--- config.mk ---
export PLATFORM = asap7
export DESIGN_NAME = sync_fifo_flags
export DESIGN_NICKNAME = d
export VERILOG_FILES = /design/src/rtl/fifo_pkg.sv /design/src/rtl/sync_fifo_ram.sv /design/src/rtl/sync_fifo_flags.sv
export SDC_FILE = /design/constraint.sdc
export NUM_CORES = 1
export LEC_CHECK = 0
export BUFFER_PORTS_ARGS = -buffer_cell BUFx2_ASAP7_75t_R
export CORE_AREA = 1 1 17.8 18
export CORNER = TC
export CTS_CLUSTER_SIZE = 40
export DETAILED_ROUTE_END_ITERATION = 12
export DIE_AREA = 0 0 18.8 19
export RECOVER_POWER = 50
export SYNTH_ARGS = -nofsm -noshare
export SYNTH_HDL_FRONTEND = slang
export SYNTH_HIERARCHICAL = 1
export SYNTH_MINIMUM_KEEP_SIZE = 0
export SYNTH_SLANG_ARGS = --single-unit
--- constraint.sdc ---
# times in ps, capacitances in fF
create_clock -name clk -period 330 [get_ports clk]
set_input_delay 0 -clock clk [delete_from_list [all_inputs] [get_ports clk]]
set_output_delay 0 -clock clk [all_outputs]
set_load 0.5 [all_outputs]
--- src/rtl/fifo_pkg.sv ---
// Shared types and helpers for the synchronous FIFO family.
package fifo_pkg;

  typedef struct packed {
    logic overflow;
    logic underflow;
  } fifo_err_t;

  // Explicit wrap so non-power-of-two depths index the array correctly.
  function automatic logic [31:0] next_ptr(input logic [31:0] ptr, input logic [31:0] depth);
    return (ptr == depth - 32'd1) ? 32'd0 : ptr + 32'd1;
  endfunction

endpackage

--- src/rtl/sync_fifo_ram.sv ---
// DEPTH x DATA_WIDTH storage: one synchronous write port, one combinational read port.
// No reset; contents are only meaningful between the FIFO pointers.
module sync_fifo_ram #(
  parameter int DATA_WIDTH = 8,
  parameter int DEPTH      = 16,
  parameter int PTR_W      = $clog2(DEPTH)
) (
  input  logic                  clk,
  input  logic                  we,
  input  logic [PTR_W-1:0]      waddr,
  input  logic [DATA_WIDTH-1:0] wdata,
  input  logic [PTR_W-1:0]      raddr,
  output logic [DATA_WIDTH-1:0] rdata
);

  logic [DATA_WIDTH-1:0] mem [DEPTH];

  always_ff @(posedge clk) begin
    if (we) mem[waddr] <= wdata;
  end

  assign rdata = mem[raddr];

endmodule

--- src/rtl/sync_fifo_flags.sv ---
// Synchronous FIFO with count, almost-full/empty, sticky error flags and synchronous flush.
// Define SYNC_FIFO_FWFT_EN for first-word-fall-through reads; otherwise reads are registered (1 clock).
module sync_fifo_flags
  import fifo_pkg::*;
#(
  parameter int DATA_WIDTH = 8,
  parameter int DEPTH      = 16,
  parameter int AF_LEVEL   = DEPTH - 2,
  parameter int AE_LEVEL   = 2,
  parameter int CNT_W      = $clog2(DEPTH + 1),
  parameter int PTR_W      = $clog2(DEPTH)
) (
  input  logic                  clk,
  input  logic                  rst,
  input  logic                  flush,
  input  logic                  wr_en,
  input  logic [DATA_WIDTH-1:0] data_in,
  input  logic                  rd_en,
  output logic [DATA_WIDTH-1:0] data_out,
  output logic                  rd_valid,
  output logic                  full,
  output logic                  empty,
  output logic                  almost_full,
  output logic                  almost_empty,
  output logic [CNT_W-1:0]      count,
  output logic                  overflow,
  output logic                  underflow
);

  logic [PTR_W-1:0]      wr_ptr_q, wr_ptr_d, rd_ptr_q, rd_ptr_d;
  logic [CNT_W-1:0]      count_q, count_d;
  fifo_err_t             err_q, err_d;
  logic                  wr_acc, rd_acc;
  logic [DATA_WIDTH-1:0] ram_rdata;

  assign empty        = (count_q == '0);
  assign full         = (count_q == CNT_W'(DEPTH));
  assign almost_full  = (count_q >= CNT_W'(AF_LEVEL));
  assign almost_empty = (count_q <= CNT_W'(AE_LEVEL));
  assign count        = count_q;
  assign overflow     = err_q.overflow;
  assign underflow    = err_q.underflow;

  // A same-cycle write never makes an empty FIFO readable, but a read frees a slot for a write.
  assign rd_acc = rd_en & ~empty;
  assign wr_acc = wr_en & (~full | rd_acc);

  always_comb begin
    wr_ptr_d = wr_ptr_q;
    rd_ptr_d = rd_ptr_q;
    count_d  = count_q;
    err_d    = err_q;
    if (flush) begin
      wr_ptr_d = '0;
      rd_ptr_d = '0;
      count_d  = '0;
      err_d    = '0;
    end else begin
      if (wr_acc) wr_ptr_d = PTR_W'(next_ptr(32'(wr_ptr_q), 32'(DEPTH)));
      if (rd_acc) rd_ptr_d = PTR_W'(next_ptr(32'(rd_ptr_q), 32'(DEPTH)));
      case ({wr_acc, rd_acc})
        2'b10:   count_d = count_q + CNT_W'(1);
        2'b01:   count_d = count_q - CNT_W'(1);
        default: count_d = count_q;
      endcase
      err_d.overflow  = err_q.overflow  | (wr_en & ~wr_acc);
      err_d.underflow = err_q.underflow | (rd_en & ~rd_acc);
    end
  end

  always_ff @(posedge clk or negedge rst) begin
    if (!rst) begin
      wr_ptr_q <= '0;
      rd_ptr_q <= '0;
      count_q  <= '0;
      err_q    <= '0;
    end else begin
      wr_ptr_q <= wr_ptr_d;
      rd_ptr_q <= rd_ptr_d;
      count_q  <= count_d;
      err_q    <= err_d;
    end
  end

  sync_fifo_ram #(
    .DATA_WIDTH(DATA_WIDTH),
    .DEPTH     (DEPTH),
    .PTR_W     (PTR_W)
  ) u_ram (
    .clk  (clk),
    .we   (wr_acc & ~flush),
    .waddr(wr_ptr_q),
    .wdata(data_in),
    .raddr(rd_ptr_q),
    .rdata(ram_rdata)
  );

`ifdef SYNC_FIFO_FWFT_EN
  assign data_out = ram_rdata;
  assign rd_valid = ~empty;
`else
  logic [DATA_WIDTH-1:0] data_out_q, data_out_d;
  logic                  rd_valid_q, rd_valid_d;

  // data_out holds across idle cycles and flush; only a real pop updates it.
  always_comb begin
    data_out_d = data_out_q;
    rd_valid_d = 1'b0;
    if (!flush && rd_acc) begin
      data_out_d = ram_rdata;
      rd_valid_d = 1'b1;
    end
  end

  always_ff @(posedge clk or negedge rst) begin
    if (!rst) begin
      data_out_q <= '0;
      rd_valid_q <= 1'b0;
    end else begin
      data_out_q <= data_out_d;
      rd_valid_q <= rd_valid_d;
    end
  end

  assign data_out = data_out_q;
  assign rd_valid = rd_valid_q;
`endif

endmodule

==> metrics.yaml, run 1 <==
routabilityCongestion: 0.530
synth_commonest_cells: "NAND2x1, DFFHQNx1, INVx1, OA21x2, OA211x2"
cts_buffers: 17
async_reset_ff_share_pct: 15.8
ys_dominant_reg_cell: "DFFHQNx1"
swShare_pct: 27.8
finalMaxSlewViolations: 0
p_switching_uw: 588
synthesis.area_um2: 110
die_area_um2: 357
hold_path.class: "in2async"
num_vias: 7218
grt_use_total_pct: 7.23
layout.cells.non_filler: 1056
fin_tns_setup_ps: 0
drc: 0
syn_inst: 835
die_h_um: 19
routed_wl_mm: 2.07
yosysMostFrequentCell: "NAND2x1"
io_pins: 33
antennaDiodeCount: 0
ys_types: 40
synth.top_cell.area_share_pct: 33.9
design.core.area_um2: 280
ys_ff_latch: 152
initial_core_util_pct: 39.3
ctsResizeCount: 0
cap_violations: 0
fin_crit_ps: 317
synthTopCellsByArea: "DFFHQNx1, NAND2x1, OA21x2"
seq_area_frac_synth_pct: 42.1
drt_first_pass_iters: 4
yosysTopAreaCell: "DFFHQNx1"
area_growth_pct: 12.3
clk_latency_ps: 85
worstSetupEndpointType: "register"
internal_power_uw: 1530
power_density_nw_per_um2: 17100
critPathRequiredTime_ps: 400
cts_tree: "done"
skew_ps: 6.55
grt.overflow.total: 0
status: "complete, no violations"
numPortBuffers: 32
min_period_over_period_pct: 96.2
avgSynthCellArea_um2: 0.132
cts.sinks: 152
hold_viol: 0
h-tree-depth: 4
grt_pass1_wl_mm: 3.27
drtAntennaViolNets: 0
fmax_mhz: 3150
cts_max_path_buffers: 2
crit_type: "reg2reg"
power.share.clock_pct: 33.3
rows: 62
hpwlAfterDp_mm: 1.30
worstMarginPinSlew_ps: 128
power_leakage_uw: 0.113
dp_slack_ps: 13.7
die_w_um: 18.8
p_total_uw: 2120
p_seq_share_pct: 35.2
fin_ws_ps: 12.7
grt_pass1_vias: 6512
crit_arrival_ps: 387
rsz0062_at_grt: "no"
power_frac_comb_pct: 31.5
dp.cells: 975
setup_viol: 0
clk_pin_slew_ps: 16
nFillCells: 1429
drt_iter0_markers: 107
grt_max_degree: 58
post_drt_via_cell_ratio: 6.84
nNetsFinal: 934
root_buffer: "BUFx4"
drive_gt1_share_pct: 39.9
avgRoutedWirePerCell_um: 1.96
start_kind: "register"
ys_warn_count: 33
peakVddDrop_v: 0.00452
slew_headroom_pct: 60.1
crit_fanout: 16
## area by class of cell
| cell class | instances | area, um2 | area share (%) |
|---|---|---|---|
| Multi-Input combinational cell | 507 | 50.6 | 40.9 |
| Sequential cell | 152 | 46.4 | 37.5 |
| Timing Repair Buffer | 114 | 9.67 | 7.81 |
| Clock buffer | 28 | 7.13 | 5.76 |
| Inverter | 103 | 4.65 | 3.76 |
| Tap cell | 124 | 3.62 | 2.92 |
| Tie cell | 24 | 1.05 | 0.848 |
| Clock inverter | 4 | 0.671 | 0.542 |
## power groups by stage
stage	Clock, uW	Combinational, uW	Sequential (uW)
floorplan	0	555	758
CTS	710	675	746
global placement	0	659	762
detailed placement	0	659	762
finish	704	667	745
global route	727	700	749
## state kept, by name (all words and copies together), names as in the netlist
register,cells
overflow,1
wr_ptr_q,4
u_ram/mem,128
data_out,8
count,5
rd_valid,1
rd_ptr_q,4
underflow,1
## kinds of logic (layout without fill, tap and decap cells)
logic type,after synthesis,in the layout,share of synthesized area [%]
other cells,1,24,0.0397
flops,152,152,42.1
compound gates,235,235,23.2
xor+xnor,5,5,0.727
fa+ha+maj,2,2,0.370
simple gates,265,265,21.6
buf+inv,175,249,11.9
## path summary, 6_finish.rpt
kind / slack (ps) / to / cells past startpoint / from
setup reg to reg: 13 / u_ram/mem[0][7] / 8 / count[2]
setup / recovery: 13 / u_ram/mem[0][7] / 8 / count[2]
hold / removal: 9 / count[0] / 6 / rst
min in group clk: 13 / rd_ptr_q[1] / 6 / flush
hold reg to reg: 65 / u_ram/mem[12][7] / 2 / u_ram/mem[12][7]
max in group asynchronous: 282 / data_out[5] / 6 / rst
## timing repair
item                                   4_1_cts  5_1_grt
hold buffers                                48        1
endpoints found under the hold margin      166        3
setup buffers                                0        0
## metal layers
layer  track usage, %  part of all wire, %  wire length [um]
M2               17.5                   44               911
M3               14.4                   50              1030
M4               1.42                  4.3                90
M5               1.93                  2.1                43
M6                  0                    0                 0
M7                  0                    0                 0
## placed cells by master, fill, tap and decap left out, types with 7 or more instances in the layout
cell and instances:
AND3x1 13, BUFx3 9, BUFx2 91, AND2x2 19
NOR2x1 37, OR4x1 7, BUFx10 17, OA21x2 98
AO21x1 37, TIEHIx1 24, AO21x2 8, OA33x2 16
OA211x2 66, BUFx6f 15, DFFHQNx1 128, DFFASRHQNx1 24
NAND2x1 167, INVx1 98, BUFx24 8
## through the flow
stage / hold slack [ps] / cell area, um2 / util (%)
CTS: 0.215 / 124 / 44.3
global route: 7.66 / 124 / 44.2
detailed placement: 21.1 / 113 / 40.2
global placement: 18.4 / 113 / 40.2
floorplan: -21.2 / 111 / -
finish: 9.21 / 124 / 44.2
## critical path: stages (launching register included)
cell	delay, ps
DFFASRHQNx1	71
AND4x1	30
AO31x2	28
NOR2x1	19
INVx1	28
OR5x1	54
BUFx6f	27
NAND2x1	16
OA21x2	23
No activity file was read; power rests on OpenSTA's default activity.
==> run 2: changes to the inputs <==
--- a/config.mk
+++ b/config.mk
@@ -6,11 +6,12 @@
 export NUM_CORES = 1
 export LEC_CHECK = 0
 export BUFFER_PORTS_ARGS = -buffer_cell BUFx2_ASAP7_75t_R
-export CORE_AREA = 1 1 17.8 18
+export CORE_AREA = 1 1 16.3 16.5
 export CORNER = TC
 export CTS_CLUSTER_SIZE = 40
 export DETAILED_ROUTE_END_ITERATION = 12
-export DIE_AREA = 0 0 18.8 19
+export DIE_AREA = 0 0 17.3 17.5
+export PLACE_DENSITY = 0.68
 export RECOVER_POWER = 50
 export SYNTH_ARGS = -nofsm -noshare
 export SYNTH_HDL_FRONTEND = slang
==> metrics.yaml, run 2 (synthesis gave the netlist of run 1 again) <==
dp_slack_ps: 7.29  # -6.38 ps
initial_core_util_pct: 47.0  # +7.7 points
hpwlAfterDp_mm: 1.27  # -2.4%
wl_m2_um: 826  # -9.3%
drtAntennaViolNets: 0  # unchanged
worstSetupEndpointType: "register"
top_layer: "M5"
clk_pin_slew_ps: 15  # about the same
setup_viol: 1  # +1
violations: "setup timing"
die_h_um: 17.5  # -7.9%
critPathRequiredTime_ps: 397  # -3 ps
slowest_delay_ps: 71  # about the same
rsz0062_at_grt: "yes"
multiInputGateArea_um2: 50.7  # +0.14%
fmax_mhz: 3020  # -4.2%
grt_pass1_wl_mm: 3.19  # -2.6%
grt_max_degree: 33  # -43%
worstSetupStartpoint: "count[3]"
timing.rr.start: "count[3]"
cts_max_path_buffers: 2  # unchanged
drt_first_pass_iters: 3  # -1
path_cells: "AND5x2, OR3x1, FAx1, FAx1, BUFx3, XNOR2x2, AO32x1"
power_density_nw_per_um2: 16600  # -3.1%
cp_common_cell: "FAx1"
critPathBufInv: 1  # -1
h-tree-depth: 4  # unchanged
grt_pass1_vias: 6479  # -0.51%
finalMaxSlewViolations: 0  # unchanged
rrSetupSlack_ps: -1  # -14 ps
power_leakage_uw: 0.113  # -0.50%
peakVddDrop_v: 0.00554  # +23%
cap_violations: 0  # unchanged
largest_reg_flops: 128  # unchanged
crit_arrival_ps: 399  # +11 ps
root_buffer: "BUFx4"
antennaDiodeCount: 0  # unchanged
skew_ps: 5.40  # -1.15 ps
cp_top_family: "adder cells"
cts_tree: "done"
rows: 57  # -8.1%
num_vias: 7222  # +0.055%
nNetsFinal: 935  # +0.11%
crit_slowest_cell: "DFFASRHQNx1"
dr_wl_m4_um: 139  # +54%
largest_register: "u_ram/mem"
status: "finished, violations left"
regArea_um2: 46.4  # unchanged
grt.overflow.total: 0  # unchanged
slew_headroom_pct: 63.8  # +3.7 points
design.core.area_um2: 234  # -16%
die_w_um: 17.3  # -8.0%
cts_buffers: 17  # unchanged
numPortBuffers: 32  # unchanged
area_growth_pct: 11.5
clk_latency_ps: 85  # about the same
drt_iter0_markers: 142  # +33%
drive_gt1_share_pct: 40.2  # +0.32 points
crit_fanout: 4  # -12
fin_crit_ps: 331  # +13.8 ps
routed_wl_mm: 2.00  # -3.6%
hold_path.class: "in2async"
start_kind: "register"
die_area_um2: 303  # -15%
fin_ws_ps: -1.08  # -13.8 ps
io_pins: 33  # unchanged
post-route-util_pct: 52.4  # +8.2 points
post_drt_via_cell_ratio: 6.90  # +1.0%
avgRoutedWirePerCell_um: 1.91  # -2.7%
routabilityCongestion: 0.534  # +0.66%
grt_use_total_pct: 8.25  # +1.0 points
drc: 0  # unchanged
m3_length_um: 989  # -3.7%
worstMarginPinSlew_ps: 116  # -11.7 ps
crit_type: "reg2reg"
nFillCells: 1175  # -18%
cts.sinks: 152  # unchanged
min_period_over_period_pct: 100  # +4.2 points
final_cell_mix: "NAND2x1, DFFHQNx1, OA21x2"
hold_viol: 0  # unchanged
layout_commonest_cell: "NAND2x1"
-- run 2: power breakdown --
part	total (uW)	internal, uW	switching (uW)
combinational	680	386	294
clock	606	390	216
sequential	748	681	66.4
-- run 2: repair_timing --
| action | in CTS | in global routing |
|---|---|---|
| hold endpoints to repair | 168 | 0 |
| gates resized for setup | 0 | 1 |
| setup buffers | 0 | 5 |
| setup endpoints to repair | 0 | 3 |
| hold buffers | 43 | 0 |
-- run 2: area by class of cell --
class | instances | share of cell area (%)
Clock buffer | 27 | 4.91
Clock inverter | 4 | 0.463
Inverter | 103 | 3.80
Multi-Input combinational cell | 507 | 41.3
Sequential cell | 152 | 37.8
Tap cell | 114 | 2.71
Tie cell | 24 | 0.854
Timing Repair Buffer | 115 | 8.23
-- run 2: metrics by stage --
| step | cells | total power [uW] | cell area (um2) | TNS [ps] | hold slack [ps] |
|---|---|---|---|---|---|
| 3_3_place_gp | 967 | 1420 | 113 | 0 | 18.2 |
| 6_report | 1046 | 2030 | 123 | -1.08 | 8.78 |
| 2_1_floorplan | 858 | 1310 | 111 | -5.08 | -21.2 |
| 3_5_place_dp | 967 | 1420 | 113 | 0 | 21.3 |
| 4_1_cts | 1041 | 2030 | 122 | 0 | 1.75 |
| 5_1_grt | 1046 | 2090 | 123 | -9.27 | 7.18 |
-- run 2: worst min-delay path, stage by stage --
cell and delay [ps]:
BUFx2 13, BUFx2 16, BUFx2 16, BUFx2 16, BUFx2 15, BUFx2 50
-- run 2: metal layers --
layer	vias up	track usage, %
M7	-	0
M6	0	0
M5	0	2.20
M4	56	2.04
M3	296	16.5
M2	3974	19.5
M1	2896	-
-- run 2: final timing paths --
kind                       cells past startpoint         endpoint
setup / recovery                               7         count[3]
max in group asynchronous                      6      data_out[4]
hold / removal                                 6         count[4]
setup reg to reg                               7         count[3]
hold reg to reg                                2  u_ram/mem[1][0]
min in group clk                               6        underflow
==> run 3: changes to the inputs <==
--- a/config.mk
+++ b/config.mk
@@ -13,6 +13,7 @@
 export DIE_AREA = 0 0 17.3 17.5
 export PLACE_DENSITY = 0.68
 export RECOVER_POWER = 50
+export SETUP_SLACK_MARGIN = 2.0
 export SYNTH_ARGS = -nofsm -noshare
 export SYNTH_HDL_FRONTEND = slang
 export SYNTH_HIERARCHICAL = 1
==> constraint.sdc (replaced) <==
# times in ps, capacitances in fF
create_clock -name clk -period 300 [get_ports clk]
set_input_delay 0 -clock clk [delete_from_list [all_inputs] [get_ports clk]]
set_output_delay 0 -clock clk [all_outputs]
set_load 0.5 [all_outputs]
==> metrics.yaml, run 3 (synthesis gave the netlist of run 1 again) <==
drive_gt1_share_pct: 45.9  # +5.6 points
num_vias: 7464  # +3.4%
status: "finished, violations left"
hpwlAfterDp_mm: 1.36  # +6.9%
largest_register: "u_ram/mem"
rrSetupSlack_ps: -20  # -19 ps
root_buffer: "BUFx4"
cp_top_family: "adder cells"
cts_max_path_buffers: 2  # unchanged
timing.hold.ws_ps: 2.73  # -6.05 ps
avgRoutedWirePerCell_um: 2.04  # +6.7%
area_growth_pct: 16.3
violations: "setup timing"
clk_latency_ps: 85  # about the same
r2r_end: "count[3]"
die_w_um: 17.3  # unchanged
die_h_um: 17.5  # unchanged
largest_reg_flops: 128  # unchanged
layout_commonest_cell: "NAND2x1"
finalMaxSlewViolations: 0  # unchanged
grt_use_total_pct: 8.64  # +0.39 points
post_drt_via_cell_ratio: 6.92  # +0.28%
min_to: "u_ram/mem[5][5]"
rsz0062_at_grt: "yes"
holdPathStages: 4
worstMarginPinSlew_ps: 111  # -4.65 ps
grt_pass1_vias: 6677  # +3.1%
post-route-util_pct: 54.7  # +2.3 points
fin_ws_ps: -19.6  # -18.5 ps
slowest_delay_ps: 69  # -2 ps
fin_crit_ps: 320  # -11.5 ps
fmax_mhz: 3130  # +3.6%
path_cells: "AND5x2, OR3x1, FAx1, FAx1, INVx1, OA211x2, AO32x1"
slew_headroom_pct: 65.2  # +1.5 points
io_pins: 33  # unchanged
grt.overflow.total: 0  # unchanged
worstHoldStart: "data_in[5]"
h-tree-depth: 4  # unchanged
final_cell_mix: "NAND2x1, DFFHQNx1, OA21x2"
min_period_over_period_pct: 107  # +6.2 points
rr_worst_depth: 7  # unchanged
worstSetupEndpointType: "register"
crit_fanout: 3  # -1
timing.rr.start: "count[2]"
start_kind: "register"
power_density_nw_per_um2: 17800  # +7.5%
rows: 57  # unchanged
drt_iter0_markers: 175  # +23%
power_leakage_uw: 0.124  # +9.9%
cts_tree: "done"
setup_viol: 82  # +81
crit_arrival_ps: 389  # -9 ps
critPathRequiredTime_ps: 370  # -28 ps
clk_pin_slew_ps: 17  # +2 ps
cts_buffers: 17  # unchanged
die_area_um2: 303  # unchanged
cap_violations: 0  # unchanged
cp_common_cell: "FAx1"
numPortBuffers: 32  # unchanged
drtAntennaViolNets: 0  # unchanged
hold_viol: 0  # unchanged
fin_tns_setup_ps: -330  # -329 ps
peakVddDrop_v: 0.00536  # -3.3%
initial_core_util_pct: 47.0  # unchanged
dp_slack_ps: -18.9  # -26.2 ps
crit_type: "reg2reg"
nNetsFinal: 966  # +3.3%
drt_first_pass_iters: 4  # +1
drc: 0  # unchanged
routabilityCongestion: 0.571  # +7.0%
routed_wl_mm: 2.20  # +10%
design.core.area_um2: 234  # unchanged
antennaDiodeCount: 0  # unchanged
hold_path.class: "in2reg"
design_area_um2: 128  # +4.3%
grt_max_degree: 36  # +9.1%
critPathBufInv: 1  # unchanged
dpl_cell_area_um2: 116  # +2.7%
cts.sinks: 152  # unchanged
crit_slowest_cell: "DFFASRHQNx1"
skew_ps: 5.96  # +0.566 ps
grt_pass1_wl_mm: 3.32  # +4.3%
-- run 3: cell types whose count changed in the layout (fill, tap and decap cells not counted), moves of 2 or more --
cell	change
AND3x1	-4
AND3x2	+3
BUFx10	-3
BUFx12f	+6
BUFx3	+22
BUFx4	+2
BUFx6f	+2
INVx3	+3
NAND2x1	-29
NAND2x2	+29
-- run 3: what timing repair did --
action / 4_1_cts / 5_1_grt
endpoints found under the setup margin: 116 / 140
endpoints found under the hold margin: 167 / 1
hold buffers: 39 / 1
resized for setup: 11 / 20
pin swaps: 2 / 2
gates cloned: 4 / 4
setup buffers: 4 / 11
-- run 3: through the flow --
stage                     power, uW  cells
after CTS                      2230   1062
after global routing           2340   1078
final                          2280   1078
after detailed placement       1610    983
after global placement         1610    983
after floorplan                1460    858
-- run 3: where the power goes --
part           leakage, uW  total (uW)  switching (uW)  internal (uW)
clock              0.00854         617             243            373
combinational       0.0837         839             352            487
sequential          0.0317         826            77.0            749
-- run 3: worst max path at each step --
stage,slack (ps),cells past startpoint,end,from
after CTS,-16,7,count[3],count[2]
final,-20,7,count[3],count[2]
after global placement,-9,7,count[3],count[1]
after floorplan,-35,8,count[3],count[1]
after detailed placement,-19,7,count[3],count[1]
after global routing,-29,7,count[3],count[0]
-- run 3: tightest hold or removal path, delay by kind of cell --
kind,cells,cell delay [ps]
AOI/OAI and AO/OA,1,31
buffers and inverters,3,68
-- run 3: final cells by class --
type | instances | area [um2]
clock buffer | 25 | 5.22
clock inverter | 7 | 0.612
fill | 1171 | 106
inverter | 103 | 4.69
multi-input combinational | 507 | 52.6
sequential | 152 | 46.4
tap | 114 | 3.32
tie | 24 | 1.05
timing repair buffer | 146 | 14.3
-- run 3: routing by layer --
layer / GRT usage, % / wire (um) / share of wire, % / vias up
M6: 0 / 0 / 0 / 0
M5: 1.78 / 36 / 1.6 / 0
M1: - / - / - / 2959
M2: 19.9 / 856 / 39 / 4122
M3: 18.1 / 1140 / 52 / 347
M7: 0 / 0 / 0 / -
M4: 2.07 / 163 / 7.4 / 36
